`config.mk`:
```
export PLATFORM = ihp-sg13g2
export DESIGN_NAME = biquad_coeff_loader
export DESIGN_NICKNAME = d
export VERILOG_FILES = /design/src/rtl/biquad_pkg.sv /design/src/rtl/biquad_coeff_shadow.sv /design/src/rtl/biquad_coeff_loader.sv
export SDC_FILE = /design/constraint.sdc
export NUM_CORES = 1
export LEC_CHECK = 0
export ABC_AREA = 1
export BUFFER_PORTS_ARGS = -buffer_cell sg13g2_buf_2
export CORE_ASPECT_RATIO = 1.5
export CORE_MARGIN = 35
export CORE_UTILIZATION = 45
export DETAILED_ROUTE_END_ITERATION = 12
export GPL_TIMING_DRIVEN = 0
export PLACE_DENSITY = 0.66
export SLEW_MARGIN = 10
export SYNTH_ARGS = -nofsm -noshare
export SYNTH_HDL_FRONTEND = slang
export SYNTH_SLANG_ARGS = --single-unit
```
`constraint.sdc`:
```
create_clock -name clk -period 2.4 [get_ports clk]
set_input_delay 0.24 -clock clk [delete_from_list [all_inputs] [get_ports clk]]
set_output_delay 0.24 -clock clk [all_outputs]
set_load 0.01 [all_outputs]
```
`src/rtl/biquad_pkg.sv`:
```
// biquad_pkg: shared coefficient width, loader state encoding and defaults
package biquad_pkg;
  localparam int COEFF_BITS    = 18;
  localparam int DAT_DELAY_DEF = 1;
  typedef enum logic [1:0] {ST_IDLE, ST_LOAD, ST_UPDATE, ST_DONE} load_state_e;
endpackage

```
`src/rtl/biquad_coeff_shadow.sv`:
```
// biquad_coeff_shadow: host shadow bank with registered readback and write-first snapshot
module biquad_coeff_shadow
  import biquad_pkg::*;
#(
  parameter int NCOEFF  = 2,
  parameter int ADRBITS = 4
) (
  input  logic                  clk,
  input  logic                  rst_n,
  input  logic                  wr_i,
  input  logic [ADRBITS-1:0]    adr_i,
  input  logic [COEFF_BITS-1:0] dat_i,
  output logic [COEFF_BITS-1:0] rd_dat_o,
  input  logic                  snap_i,
  input  logic [ADRBITS-1:0]    sel_i,
  output logic [COEFF_BITS-1:0] snap_sel_o,
  output logic [COEFF_BITS-1:0] snap_top_o
);
  logic [COEFF_BITS-1:0] bank_q [NCOEFF];
  logic [COEFF_BITS-1:0] bank_d [NCOEFF];
  logic [COEFF_BITS-1:0] snap_q [NCOEFF];
  logic [COEFF_BITS-1:0] rd_d, rd_q;
  // bank_d is the bank with this cycle's write applied, so a snapshot includes it
  always_comb begin
    rd_d       = '0;
    snap_sel_o = '0;
    for (int i = 0; i < NCOEFF; i++) begin
      bank_d[i] = (wr_i && adr_i == ADRBITS'(i)) ? dat_i : bank_q[i];
      if (adr_i == ADRBITS'(i)) rd_d = bank_q[i];
      if (sel_i == ADRBITS'(i)) snap_sel_o = snap_q[i];
    end
  end
  assign snap_top_o = bank_d[NCOEFF-1];
  assign rd_dat_o   = rd_q;
  always_ff @(posedge clk or negedge rst_n) begin
    if (!rst_n) begin
      rd_q   <= '0;
      bank_q <= '{default: '0};
      snap_q <= '{default: '0};
    end else begin
      rd_q   <= rd_d;
      bank_q <= bank_d;
      if (snap_i) snap_q <= bank_d;
    end
  end
endmodule

```
`src/rtl/biquad_coeff_loader.sv`:
```
// biquad_coeff_loader: shifts a snapshot of the shadow bank into the DSP B cascade, then pulses update
module biquad_coeff_loader
  import biquad_pkg::*;
#(
  parameter int NCOEFF    = 2,
  parameter int ADRBITS   = 4,
  parameter int DAT_DELAY = DAT_DELAY_DEF
) (
  input  logic                  clk,
  input  logic                  rst_n,
  input  logic                  cfg_wr_i,
  input  logic [ADRBITS-1:0]    cfg_adr_i,
  input  logic [COEFF_BITS-1:0] cfg_dat_i,
  output logic [COEFF_BITS-1:0] cfg_dat_o,
  input  logic                  cfg_commit_i,
  output logic                  busy_o,
  output logic                  done_o,
  output logic [COEFF_BITS-1:0] coeff_dat_o,
  output logic                  coeff_wr_o,
  output logic                  coeff_update_o
);
  load_state_e           state_q;
  logic [ADRBITS-1:0]    k_q, sel;
  logic                  pend_q, wr_q, upd_q, done_q, start;
  logic [COEFF_BITS-1:0] dat_q, snap_sel, snap_top;

  // a commit arriving in DONE restarts directly, same as a pending one
  assign start = (state_q == ST_IDLE && cfg_commit_i) ||
                 (state_q == ST_DONE && (pend_q || cfg_commit_i));
  // with no data delay the data register must run one index ahead of the strobe
  assign sel = (DAT_DELAY != 0) ? k_q : k_q - 1'b1;

  biquad_coeff_shadow #(.NCOEFF(NCOEFF), .ADRBITS(ADRBITS)) u_shadow (
    .clk        (clk),
    .rst_n      (rst_n),
    .wr_i       (cfg_wr_i),
    .adr_i      (cfg_adr_i),
    .dat_i      (cfg_dat_i),
    .rd_dat_o   (cfg_dat_o),
    .snap_i     (start),
    .sel_i      (sel),
    .snap_sel_o (snap_sel),
    .snap_top_o (snap_top)
  );

  always_ff @(posedge clk or negedge rst_n) begin
    if (!rst_n) begin
      state_q <= ST_IDLE;
      k_q     <= '0;
      pend_q  <= 1'b0;
      wr_q    <= 1'b0;
      upd_q   <= 1'b0;
      done_q  <= 1'b0;
      dat_q   <= '0;
    end else begin
      done_q <= 1'b0;
      if (start) begin
        state_q <= ST_LOAD;
        k_q     <= ADRBITS'(NCOEFF - 1);
        wr_q    <= 1'b1;
        pend_q  <= 1'b0;
        if (DAT_DELAY == 0) dat_q <= snap_top;
      end else begin
        case (state_q)
          ST_LOAD: begin
            pend_q <= pend_q | cfg_commit_i;
            if (DAT_DELAY != 0 || k_q != '0) dat_q <= snap_sel;
            if (k_q == '0) begin
              state_q <= ST_UPDATE;
              wr_q    <= 1'b0;
              upd_q   <= (DAT_DELAY == 0);
            end else begin
              k_q <= k_q - 1'b1;
            end
          end
          ST_UPDATE: begin
            pend_q <= pend_q | cfg_commit_i;
            upd_q  <= !upd_q;
            if (upd_q) begin
              state_q <= ST_DONE;
              done_q  <= 1'b1;
            end
          end
          ST_DONE: state_q <= ST_IDLE;
          default: state_q <= ST_IDLE;
        endcase
      end
    end
  end

  assign busy_o         = (state_q != ST_IDLE) || pend_q;
  assign done_o         = done_q;
  assign coeff_dat_o    = dat_q;
  assign coeff_wr_o     = wr_q;
  assign coeff_update_o = upd_q;
endmodule

```
==> out/qor.yml, run 1 <==
status: "complete, but fails checks"
violations: "max-fanout violations"
crit_cells: 11
grt_usage_pct: 6.25
grt_pass1_wl_um: 33300
clkSlewWorstSetupHoldPaths_ps: 20
synth_area_per_cell_sq_um: 17.2
path_delay_family: "buffers and inverters"
arrival_ps: 1680
tns_ps: 0
die_y_um: 252
ir_worst_vdd_mv: 17.9
cp-start-kind: "input port"
synth_comb_area_leader: "simple AND/OR/NAND/NOR gates"
min_period_ps: 1440
max_freq_ghz: 0.694
drv_fanout: 1
ys_seq_area_share_pct: 58.3
slowest_delay_ps: 210
synthXorXnorAreaFrac_pct: 0
synth_area_leaders: "dfrbpq_1 (58%), nand2_1 (11%), nand2_2 (6.0%)"
max_slew.worst_pin.slew_ps: 290
drv_slew: 0
synth_compound_area_share_pct: 2.51
hpwlAfterDp_um: 16800
drive_above_1_share_pct: 27.7
synthMuxAreaShare_pct: 0
path_class: "input port to register"
num_vias: 4424
placed_area_sq_mm: 0.0109
cts_tree: "built"
taps: 0
place_inst: 691
final_area_sq_mm: 0.0124
routed.top_layer: "Metal5"
yosys_warnings: 1
boundaryPins: 66
fin_nets: 768
finalNonFillerCells: 750
rsz0062_at_grt: "no"
grt_max_degree: 17
antenna_found_initial: 0
cts_buffers: 49
cts_resized: 0
area_growth_syn_to_layout_pct: 25.2
drt-metal2-wl_um: 12100
routed_via_density: 5.90
netlist_instances: 578
netlist_area_sq_mm: 0.00991
synth-seq-cells: 118
setup.worst_path.end_class: "register"
portBuffers: 65
critical_path_buf_inv_count: 7
min_path_cells: 3
drc: 0
hold_buffers: 0
drt_iter0_drc: 257
routed_wl_um: 22100
crit_top_cell: "buf_1"
fill_cells: 1142
cts_sinks: 118
synthSimpleGateAreaFrac_pct: 29.6
fin_worst_skew_ps: 7.22
die_w_um: 191
synth.distinct_cells: 22
diodes: 0
rr_worst_depth: 9
drt-pass1-iter-count: 4
crit_chain: "buf_2 > buf_4 > buf_1 > nand3_1 > buf_4 > buf_1 > buf_8 > buf_1 > nand2_2 > nand3_1 > nand2_1"
root_buffer: "buf_8"
cp_slowest_cell: "buf_1"
layout_common_cells: "nand2_1 (152), dfrbpq_1 (118), inv_1 (71)"
first_global_vias: 4649
powerDensity_mw_per_mm2: 661
wl_metal4_um: 553
synthesis.nets: 604
p_leak_uw: 0.665
required_ps: 2630
critPathMaxFanout: 8
metal3_length_um: 9450
die_area_sq_mm: 0.0481
cap_viol_max_count: 0
wire_per_inst_um: 29.5
clock_latency_ps: 360
place.gp.congestion: 0.505
ctsLongestPathBuffers: 3
relSlewSlack_pct: 88.4
hold_path_class: "input port to register"
start_util_pct: 46.1
antenna_left: 0
yosys.area.top_type: "dfrbpq_1"
cts_setup_buffers: 0
setup_viol: 0
min_period_over_period_pct: 60.0
final_common_cell: "nand2_1"
hold_viol_final: 0
synthDominantCellAreaShare_pct: 58.3
globalRouteOverflowTotal: 0
num_rows: 47
ctsHtreeMaxLevel: 5
coreArea_sq_mm: 0.0215
## synth_stat cells, drive strengths merged
cell / count
nand3b: 1
inv: 66
nor2: 10
buf: 29
nand4: 19
nand2b: 2
o21ai: 20
nor2b: 1
and2: 36
nand3: 62
a21o: 1
a21oi: 6
nand2: 207
dfrbpq: 118
## state kept, by name (all words and copies together), names as in the netlist
register,flops
coeff_dat_o,18
coeff_wr_o,1
u_shadow.rd_dat_o,18
u_shadow.bank_q,36
u_shadow.snap_q,36
coeff_update_o,1
state_q,2
pend_q,1
done_o,1
k_q,4
## cell type report
| cell class | instances | area (sq um) | area share (%) |
|---|---|---|---|
| inverter | 66 | 383 | 3.08 |
| clock inverter | 10 | 54.4 | 0.439 |
| buffer | 29 | 566 | 4.56 |
| sequential | 118 | 5780 | 46.6 |
| multi-input combinational | 365 | 3180 | 25.7 |
| timing repair buffer | 113 | 938 | 7.56 |
| clock buffer | 49 | 1500 | 12.1 |
## worst paths after layout
path                                     from                               to  slack [ps]
max                                  cfg_wr_i   u_shadow.snap_q[7]$_DFFE_PN0P_         960
min                              cfg_commit_i               pend_q$_DFFE_PN0P_          50
max reg2reg                k_q[0]$_DFFE_PN0P_      coeff_dat_o[13]$_DFFE_PN0P_        1000
min reg2reg                k_q[3]$_DFFE_PN0P_               k_q[3]$_DFFE_PN0P_         290
max in group asynchronous               rst_n    u_shadow.bank_q[21]$_DFF_PN0_        1490
min in group asynchronous               rst_n  u_shadow.snap_q[27]$_DFFE_PN0P_         250
## layer usage
metal   up-vias  track usage [%]
Metal1     2256                -
Metal2     2059             16.2
Metal3      107             9.42
Metal4        2           0.0731
Metal5        -                0
## where the power goes
part / switching [uW] / internal [uW]
registers: 213 / 3520
logic: 981 / 727
clock network: 779 / 1980
## through the flow
stage	utilization (%)	setup slack (ps)	hold WS, ps	total power (uW)
3_3_place_gp	48.9	456	279	5340
4_1_cts	57.8	997	25.8	8230
6_report	57.8	959	52.2	8200
3_5_place_dp	50.5	622	283	5450
2_1_floorplan	-	1510	266	4800
5_1_grt	57.8	881	41.0	8560
## cell families (layout without fill, tap and decap cells)
group | after synthesis | count (layout)
simple gates | 338 | 338
flops | 118 | 118
buf+inv | 95 | 267
compound gates | 27 | 27
## tightest hold or removal path: stages
cell	delay, ps
buf_2	60
inv_1	30
a21oi_1	50
(Power assumes the default switching activity.)
==> inputs of run 2 (changes only) <==
==> constraint.sdc (replaced) <==
create_clock -name clk -period 1.43 [get_ports clk]
set_input_delay 0.143 -clock clk [delete_from_list [all_inputs] [get_ports clk]]
set_output_delay 0.143 -clock clk [all_outputs]
set_load 0.01 [all_outputs]
==> run 2 against run 1 <==
Net effect: the flow still finishes with violations (max-fanout violations); clock skew about the same; register-to-register slack worse by 880 ps; sequential cell count unchanged; power rose by 68%; clock power increased by 68%; largest cell class unchanged; global-route usage stayed put; cell area up 0.16%; count of clock-buffer cells in the layout did not move; wire length about the same; critical path type unchanged; core utilization is 0.093 points higher; hold slack lost 7.3 ps; non-clock buffer count increased by 1.
==> out/qor.yml, run 2 (synthesis results as in run 1) <==
drv_slew: 0  # unchanged
cts_buffers: 49  # unchanged
top_regs: "u_shadow.bank_q: 36 flops, u_shadow.snap_q: 36 flops"
critPathMaxFanout: 8  # unchanged
area_growth_syn_to_layout_pct: 25.4
ctsLongestPathBuffers: 3  # unchanged
violations: "max-fanout violations"
root_buffer: "buf_8"
relSlewSlack_pct: 88.2  # -0.19 points
drv_fanout: 1  # unchanged
r2r_setup_slack_ps: 120  # -880 ps
place.gp.congestion: 0.505  # unchanged
path_class: "input port to register"
slowest_delay_ps: 220  # about the same
grt_max_degree: 17  # unchanged
grtUsagemetal2_pct: 16.2  # unchanged
r2r-start: "k_q[0]$_DFFE_PN0P_"
ir_worst_vdd_mv: 19.8  # +10%
drt_iter0_drc: 265  # +3.1%
drc: 0  # unchanged
grt_pass1_wl_um: 33300  # about the same
crit_cells: 11  # unchanged
hold_viol_final: 0  # unchanged
r2r-end: "coeff_dat_o[13]$_DFFE_PN0P_"
placed_area_sq_mm: 0.0109  # unchanged
hold_path_class: "input port to register"
p_total_uw: 13800  # +68%
taps: 0  # unchanged
min_period_ps: 1340
die_area_sq_mm: 0.0481  # unchanged
finalNonFillerCells: 751  # +0.13%
status: "complete, but fails checks"
path_delay_family: "buffers and inverters"
layout_common_cells: "nand2_1 (152), dfrbpq_1 (118), inv_1 (71)"
grt-busiest-layer: "Metal2"
wl_metal4_um: 597  # +8.0%
setup.worst_path.end_class: "register"
fin_nets: 769  # +0.13%
drt-metal2-wl_um: 12100  # -0.30%
crit_top_cell: "buf_1"
die_w_um: 191  # unchanged
cp-endpoint: "u_shadow.snap_q[7]$_DFFE_PN0P_"
antenna_left: 0  # unchanged
min_period_over_period_pct: 93.9
final_common_cell: "nand2_1"
portBuffers: 65  # unchanged
wire_per_inst_um: 29.4  # about the same
crit_chain: "buf_2 > buf_4 > buf_1 > nand3_1 > buf_4 > buf_1 > buf_8 > buf_1 > nand2_2 > nand3_1 > nand2_1"
cp-start-kind: "input port"
ctsHtreeMaxLevel: 5  # unchanged
max_slew.worst_pin.slew_ps: 295  # +4.66 ps
coreArea_sq_mm: 0.0215  # unchanged
min_path_cells: 4  # +1
critical_path_buf_inv_count: 7  # unchanged
metal3_length_um: 9450  # about the same
cts_setup_buffers: 0  # unchanged
use_metal4_pct: 0.0731  # unchanged
die_y_um: 252  # unchanged
routed_wl_um: 22100  # about the same
arrival_ps: 1580  # -100 ps
clkSlewWorstSetupHoldPaths_ps: 20  # about the same
routed_via_density: 5.89  # -0.13%
start_util_pct: 46.1  # unchanged
cts_tree: "built"
place_inst: 691  # unchanged
clock_latency_ps: 360  # about the same
rr_worst_depth: 9  # unchanged
max_freq_ghz: 0.744
required_ps: 1660  # -970 ps
crit_start: "cfg_wr_i"
grt.metal3_usage_pct: 9.42  # unchanged
fin_worst_skew_ps: 6.74  # -0.484 ps
p_leak_uw: 0.664  # about the same
grt_usage_pct: 6.25  # unchanged
antenna_found_initial: 0  # unchanged
setup_viol: 0  # unchanged
num_rows: 47  # unchanged
drt-pass1-iter-count: 4  # unchanged
boundaryPins: 66  # unchanged
num_vias: 4424  # unchanged
fin_util_pct: 57.8  # +0.093 points
hpwlAfterDp_um: 16800  # unchanged
cts_sinks: 118  # unchanged
powerDensity_mw_per_mm2: 1110  # +68%
drive_above_1_share_pct: 28.0  # +0.23 points
rsz0062_at_grt: "no"
first_global_vias: 4655  # +0.13%
cp_slowest_cell: "buf_1"
globalRouteOverflowTotal: 0  # unchanged
cap_viol_max_count: 0  # unchanged
final_area_sq_mm: 0.0124  # +0.16%
diodes: 0  # unchanged
[run 2: changes by cell type in the layout (fill, tap and decap cells not counted), sizes merged]
cell,change
dlygate4sd3,+1
[run 2: cell type report]
class	instances	area, sq um
repair buffers	114	958
inverters	66	383
clock inverters	10	54.4
clock buffers	49	1500
fillers	1139	9060
plain buffers	29	566
multi-input cells	365	3180
flip-flops and latches	118	5780
[run 2: worst min path at each step]
stage | to | slack, ps | start
floorplan | coeff_dat_o[0]$_DFFE_PN0P_ | 240 | rst_n
global placement | k_q[3]$_DFFE_PN0P_ | 280 | k_q[3]$_DFFE_PN0P_
detailed placement | u_shadow.snap_q[30]$_DFFE_PN0P_ | 280 | u_shadow.snap_q[30]$_DFFE_PN0P_
CTS | u_shadow.bank_q[27]$_DFF_PN0_ | 30 | cfg_dat_i[9]
global route | u_shadow.bank_q[23]$_DFF_PN0_ | 30 | cfg_dat_i[5]
finish | u_shadow.bank_q[27]$_DFF_PN0_ | 40 | cfg_dat_i[9]
[run 2: through the flow]
| step | setup slack (ps) | setup TNS, ps | hold slack (ps) |
|---|---|---|---|
| after floorplan | 563 | 0 | 240 |
| after global placement | -417 | -44080 | 279 |
| after detailed placement | -251 | -5140 | 283 |
| after CTS | 26.7 | 0 | 26.4 |
| after global routing | 25.5 | 0 | 34.6 |
| final | 86.6 | 0 | 45.0 |
[run 2: power by group]
| part | total (uW) | switching [uW] | internal (uW) |
|---|---|---|---|
| logic | 2870 | 1650 | 1230 |
| clock network | 4640 | 1310 | 3330 |
| registers | 6260 | 356 | 5910 |
[run 2: repair_timing]
action / 4_1_cts / 5_1_grt
endpoints found under the setup margin: 0 / 8
endpoints found under the hold margin: 1 / 0
hold buffers: 1 / 0
gates resized for setup: 0 / 2
[run 2: worst reg2reg max path, stage by stage, from the launching register on]
cell      delay (ps)
dfrbpq_1         210
nor2_2           120
nand2_2          100
nor2_2            80
buf_8             80
buf_2            130
buf_4            130
buf_1            180
nand2_1          110
nand3_1           60
[run 2: routing by layer]
metal   share of wire, %  vias up
Metal5                 0        -
Metal4               2.7        0
Metal3                43      107
Metal2                55     2060
Metal1                 -     2257
==> inputs of run 3 (changes only) <==
--- a/config.mk
+++ b/config.mk
@@ -10,6 +10,7 @@
 export CORE_ASPECT_RATIO = 1.5
 export CORE_MARGIN = 35
 export CORE_UTILIZATION = 45
+export CTS_BUF_LIST = sg13g2_buf_8
 export DETAILED_ROUTE_END_ITERATION = 12
 export GPL_TIMING_DRIVEN = 0
 export PLACE_DENSITY = 0.66
==> run 3 against run 2 <==
Net effect: the flow still finishes with violations (max-fanout violations); wire length decreased by 0.51%; fmax increased by 2.4%; die area unchanged; cell area decreased by 2.8%; count of clock-buffer cells in the layout unchanged; critical path depth unchanged; clock skew increased by 2.0 ps; via count about the same; sequential cell count unchanged; largest cell class unchanged.
==> out/qor.yml, run 3 (synthesis results as in run 1) <==
cp_slowest_cell: "buf_1"
drc: 0  # unchanged
routed_via_density: 5.89  # about the same
rsz0062_at_grt: "no"
coreArea_sq_mm: 0.0215  # unchanged
root_buffer: "buf_8"
crit_start: "cfg_wr_i"
drt_iter0_drc: 238  # -10%
slowest_delay_ps: 180  # -40 ps
switching_share_pct: 24.5  # +0.43 points
min_period_ps: 1310  # -31.2 ps
combPwrFrac_pct: 22.3  # +1.4 points
hpwlAfterDp_um: 16800  # unchanged
r2r-start: "state_q[1]$_DFFE_PN0P_"
place.gp.congestion: 0.505  # unchanged
num_vias: 4426  # +0.045%
powerDensity_mw_per_mm2: 1060  # -4.5%
crit_chain: "buf_2 > buf_4 > buf_1 > nand3_1 > buf_4 > buf_1 > buf_8 > buf_2 > nand2_2 > nand3_1 > nand2_1"
die_w_um: 191  # unchanged
portBuffers: 65  # unchanged
cts_tree: "built"
relSlewSlack_pct: 88.9  # +0.65 points
path_class: "input port to register"
p_sw_uw: 3130  # -5.5%
die_y_um: 252  # unchanged
die_area_sq_mm: 0.0481  # unchanged
path_delay_family: "buffers and inverters"
taps: 0  # unchanged
ir_worst_vdd_mv: 20.5  # +3.8%
first_global_vias: 4640  # -0.32%
p_total_uw: 12800  # -7.2%
clock_latency_ps: 300  # -60 ps
violations: "max-fanout violations"
critical_path_buf_inv_count: 7  # unchanged
status: "complete, but fails checks"
grt_max_degree: 17  # unchanged
seq_power_share_pct: 49.0  # +3.5 points
grt_usage_pct: 6.22  # -0.024 points
boundaryPins: 66  # unchanged
top_regs: "u_shadow.bank_q: 36 flops, u_shadow.snap_q: 36 flops"
arrival_ps: 1490  # -90 ps
holdWs_ps: 109  # +64.1 ps
start_util_pct: 46.1  # unchanged
critPathMaxFanout: 8  # unchanged
globalRouteOverflowTotal: 0  # unchanged
min_period_over_period_pct: 91.8  # -2.2 points
antenna_left: 0  # unchanged
drive_above_1_share_pct: 28.1  # +0.13 points
fin_util_pct: 56.2  # -1.6 points
required_ps: 1610  # -50 ps
drv_fanout: 1  # unchanged
hold_viol_final: 0  # unchanged
ctsLongestPathBuffers: 3  # unchanged
cap_viol_max_count: 0  # unchanged
num_rows: 47  # unchanged
antenna_found_initial: 0  # unchanged
hold_path_class: "input port to register"
layout_common_cells: "nand2_1 (152), dfrbpq_1 (118), inv_1 (71)"
drv_slew: 0  # unchanged
fin_nets: 769  # unchanged
hp-start: "cfg_dat_i[11]"
routed_wl_um: 22000  # -0.51%
cp-start-kind: "input port"
clkSlewWorstSetupHoldPaths_ps: 20  # about the same
diodes: 0  # unchanged
grt_pass1_wl_um: 33000  # -0.89%
p_leak_uw: 0.675  # +1.6%
clkPwrFrac_pct: 28.8  # -4.9 points
setup_viol: 0  # unchanged
area_growth_syn_to_layout_pct: 21.9
max_freq_ghz: 0.762  # +2.4%
drt-pass1-iter-count: 4  # unchanged
p_int_uw: 9650  # -7.7%
cts_sinks: 118  # unchanged
fin_worst_skew_ps: 8.76  # +2.02 ps
wire_per_inst_um: 29.3  # -0.51%
setup.worst_path.end_class: "register"
cts_buffers: 49  # unchanged
max_slew.worst_pin.slew_ps: 278  # -16.2 ps
final_common_cell: "nand2_1"
ctsHtreeMaxLevel: 5  # unchanged
[run 3: cell types whose count changed in the layout (fill, tap and decap cells not counted)]
| cell | change |
|---|---|
| buf_2 | +1 |
| buf_16 | -16 |
| buf_1 | -1 |
| buf_8 | +16 |
[run 3: final cells by class]
class	instances	area [sq um]
buffer	29	566
clock buffer	49	1160
clock inverter	10	54.4
fill	1168	9410
inverter	66	383
multi-input combinational	365	3180
sequential	118	5780
timing repair buffer	114	960
[run 3: power by group through the flow]
stage / combinational (uW) / clock, uW / sequential [uW]
2_1_floorplan: 1790 / 0 / 6270
3_3_place_gp: 2680 / 0 / 6280
3_5_place_dp: 2860 / 0 / 6290
4_1_cts: 2890 / 3700 / 6270
5_1_grt: 3190 / 3880 / 6340
6_report: 2840 / 3670 / 6260
[run 3: tightest hold or removal path, delay by kind of cell]
kind,cells,cell delay [ps]
AND/OR/NAND/NOR,2,130
buffers and inverters,2,110
[run 3: worst paths after layout]
check	to	slack [ps]	depth (start not counted)
max in group asynchronous	u_shadow.bank_q[21]$_DFF_PN0_	570	4
worst min register to register	u_shadow.snap_q[26]$_DFFE_PN0P_	290	2
min in group asynchronous	u_shadow.snap_q[27]$_DFFE_PN0P_	210	2
worst max register to register	u_shadow.snap_q[4]$_DFFE_PN0P_	120	9
worst max-delay path	u_shadow.snap_q[7]$_DFFE_PN0P_	120	11
worst min-delay path	u_shadow.bank_q[29]$_DFF_PN0_	110	4
[run 3: per-layer routing]
layer   vias to the layer above  routed length (um)  share of wire, %  GRT usage [%]
Metal5                        -                  22              0.10              0
Metal4                        2                1010               4.6              0
Metal3                      117                9540                43           9.43
Metal2                     2048               11400                52           16.2
Metal1                     2259                   -                 -              -
[run 3: metrics by stage]
stage               cells  setup slack [ps]  setup TNS [ps]  cell area, sq um
finish                751               118               0             12100
CTS                   751              23.9               0             12100
global placement      643              -417          -44080             10500
floorplan             578               563               0              9910
detailed placement    691              -251           -5140             10900
global route          751              29.6               0             12100
[run 3: timing repair]
action                     CTS  global route
hold endpoints to repair     1             0
hold buffers                 1             0
setup buffers                0             0
gates resized for setup      0             3
setup endpoints to repair    0            10
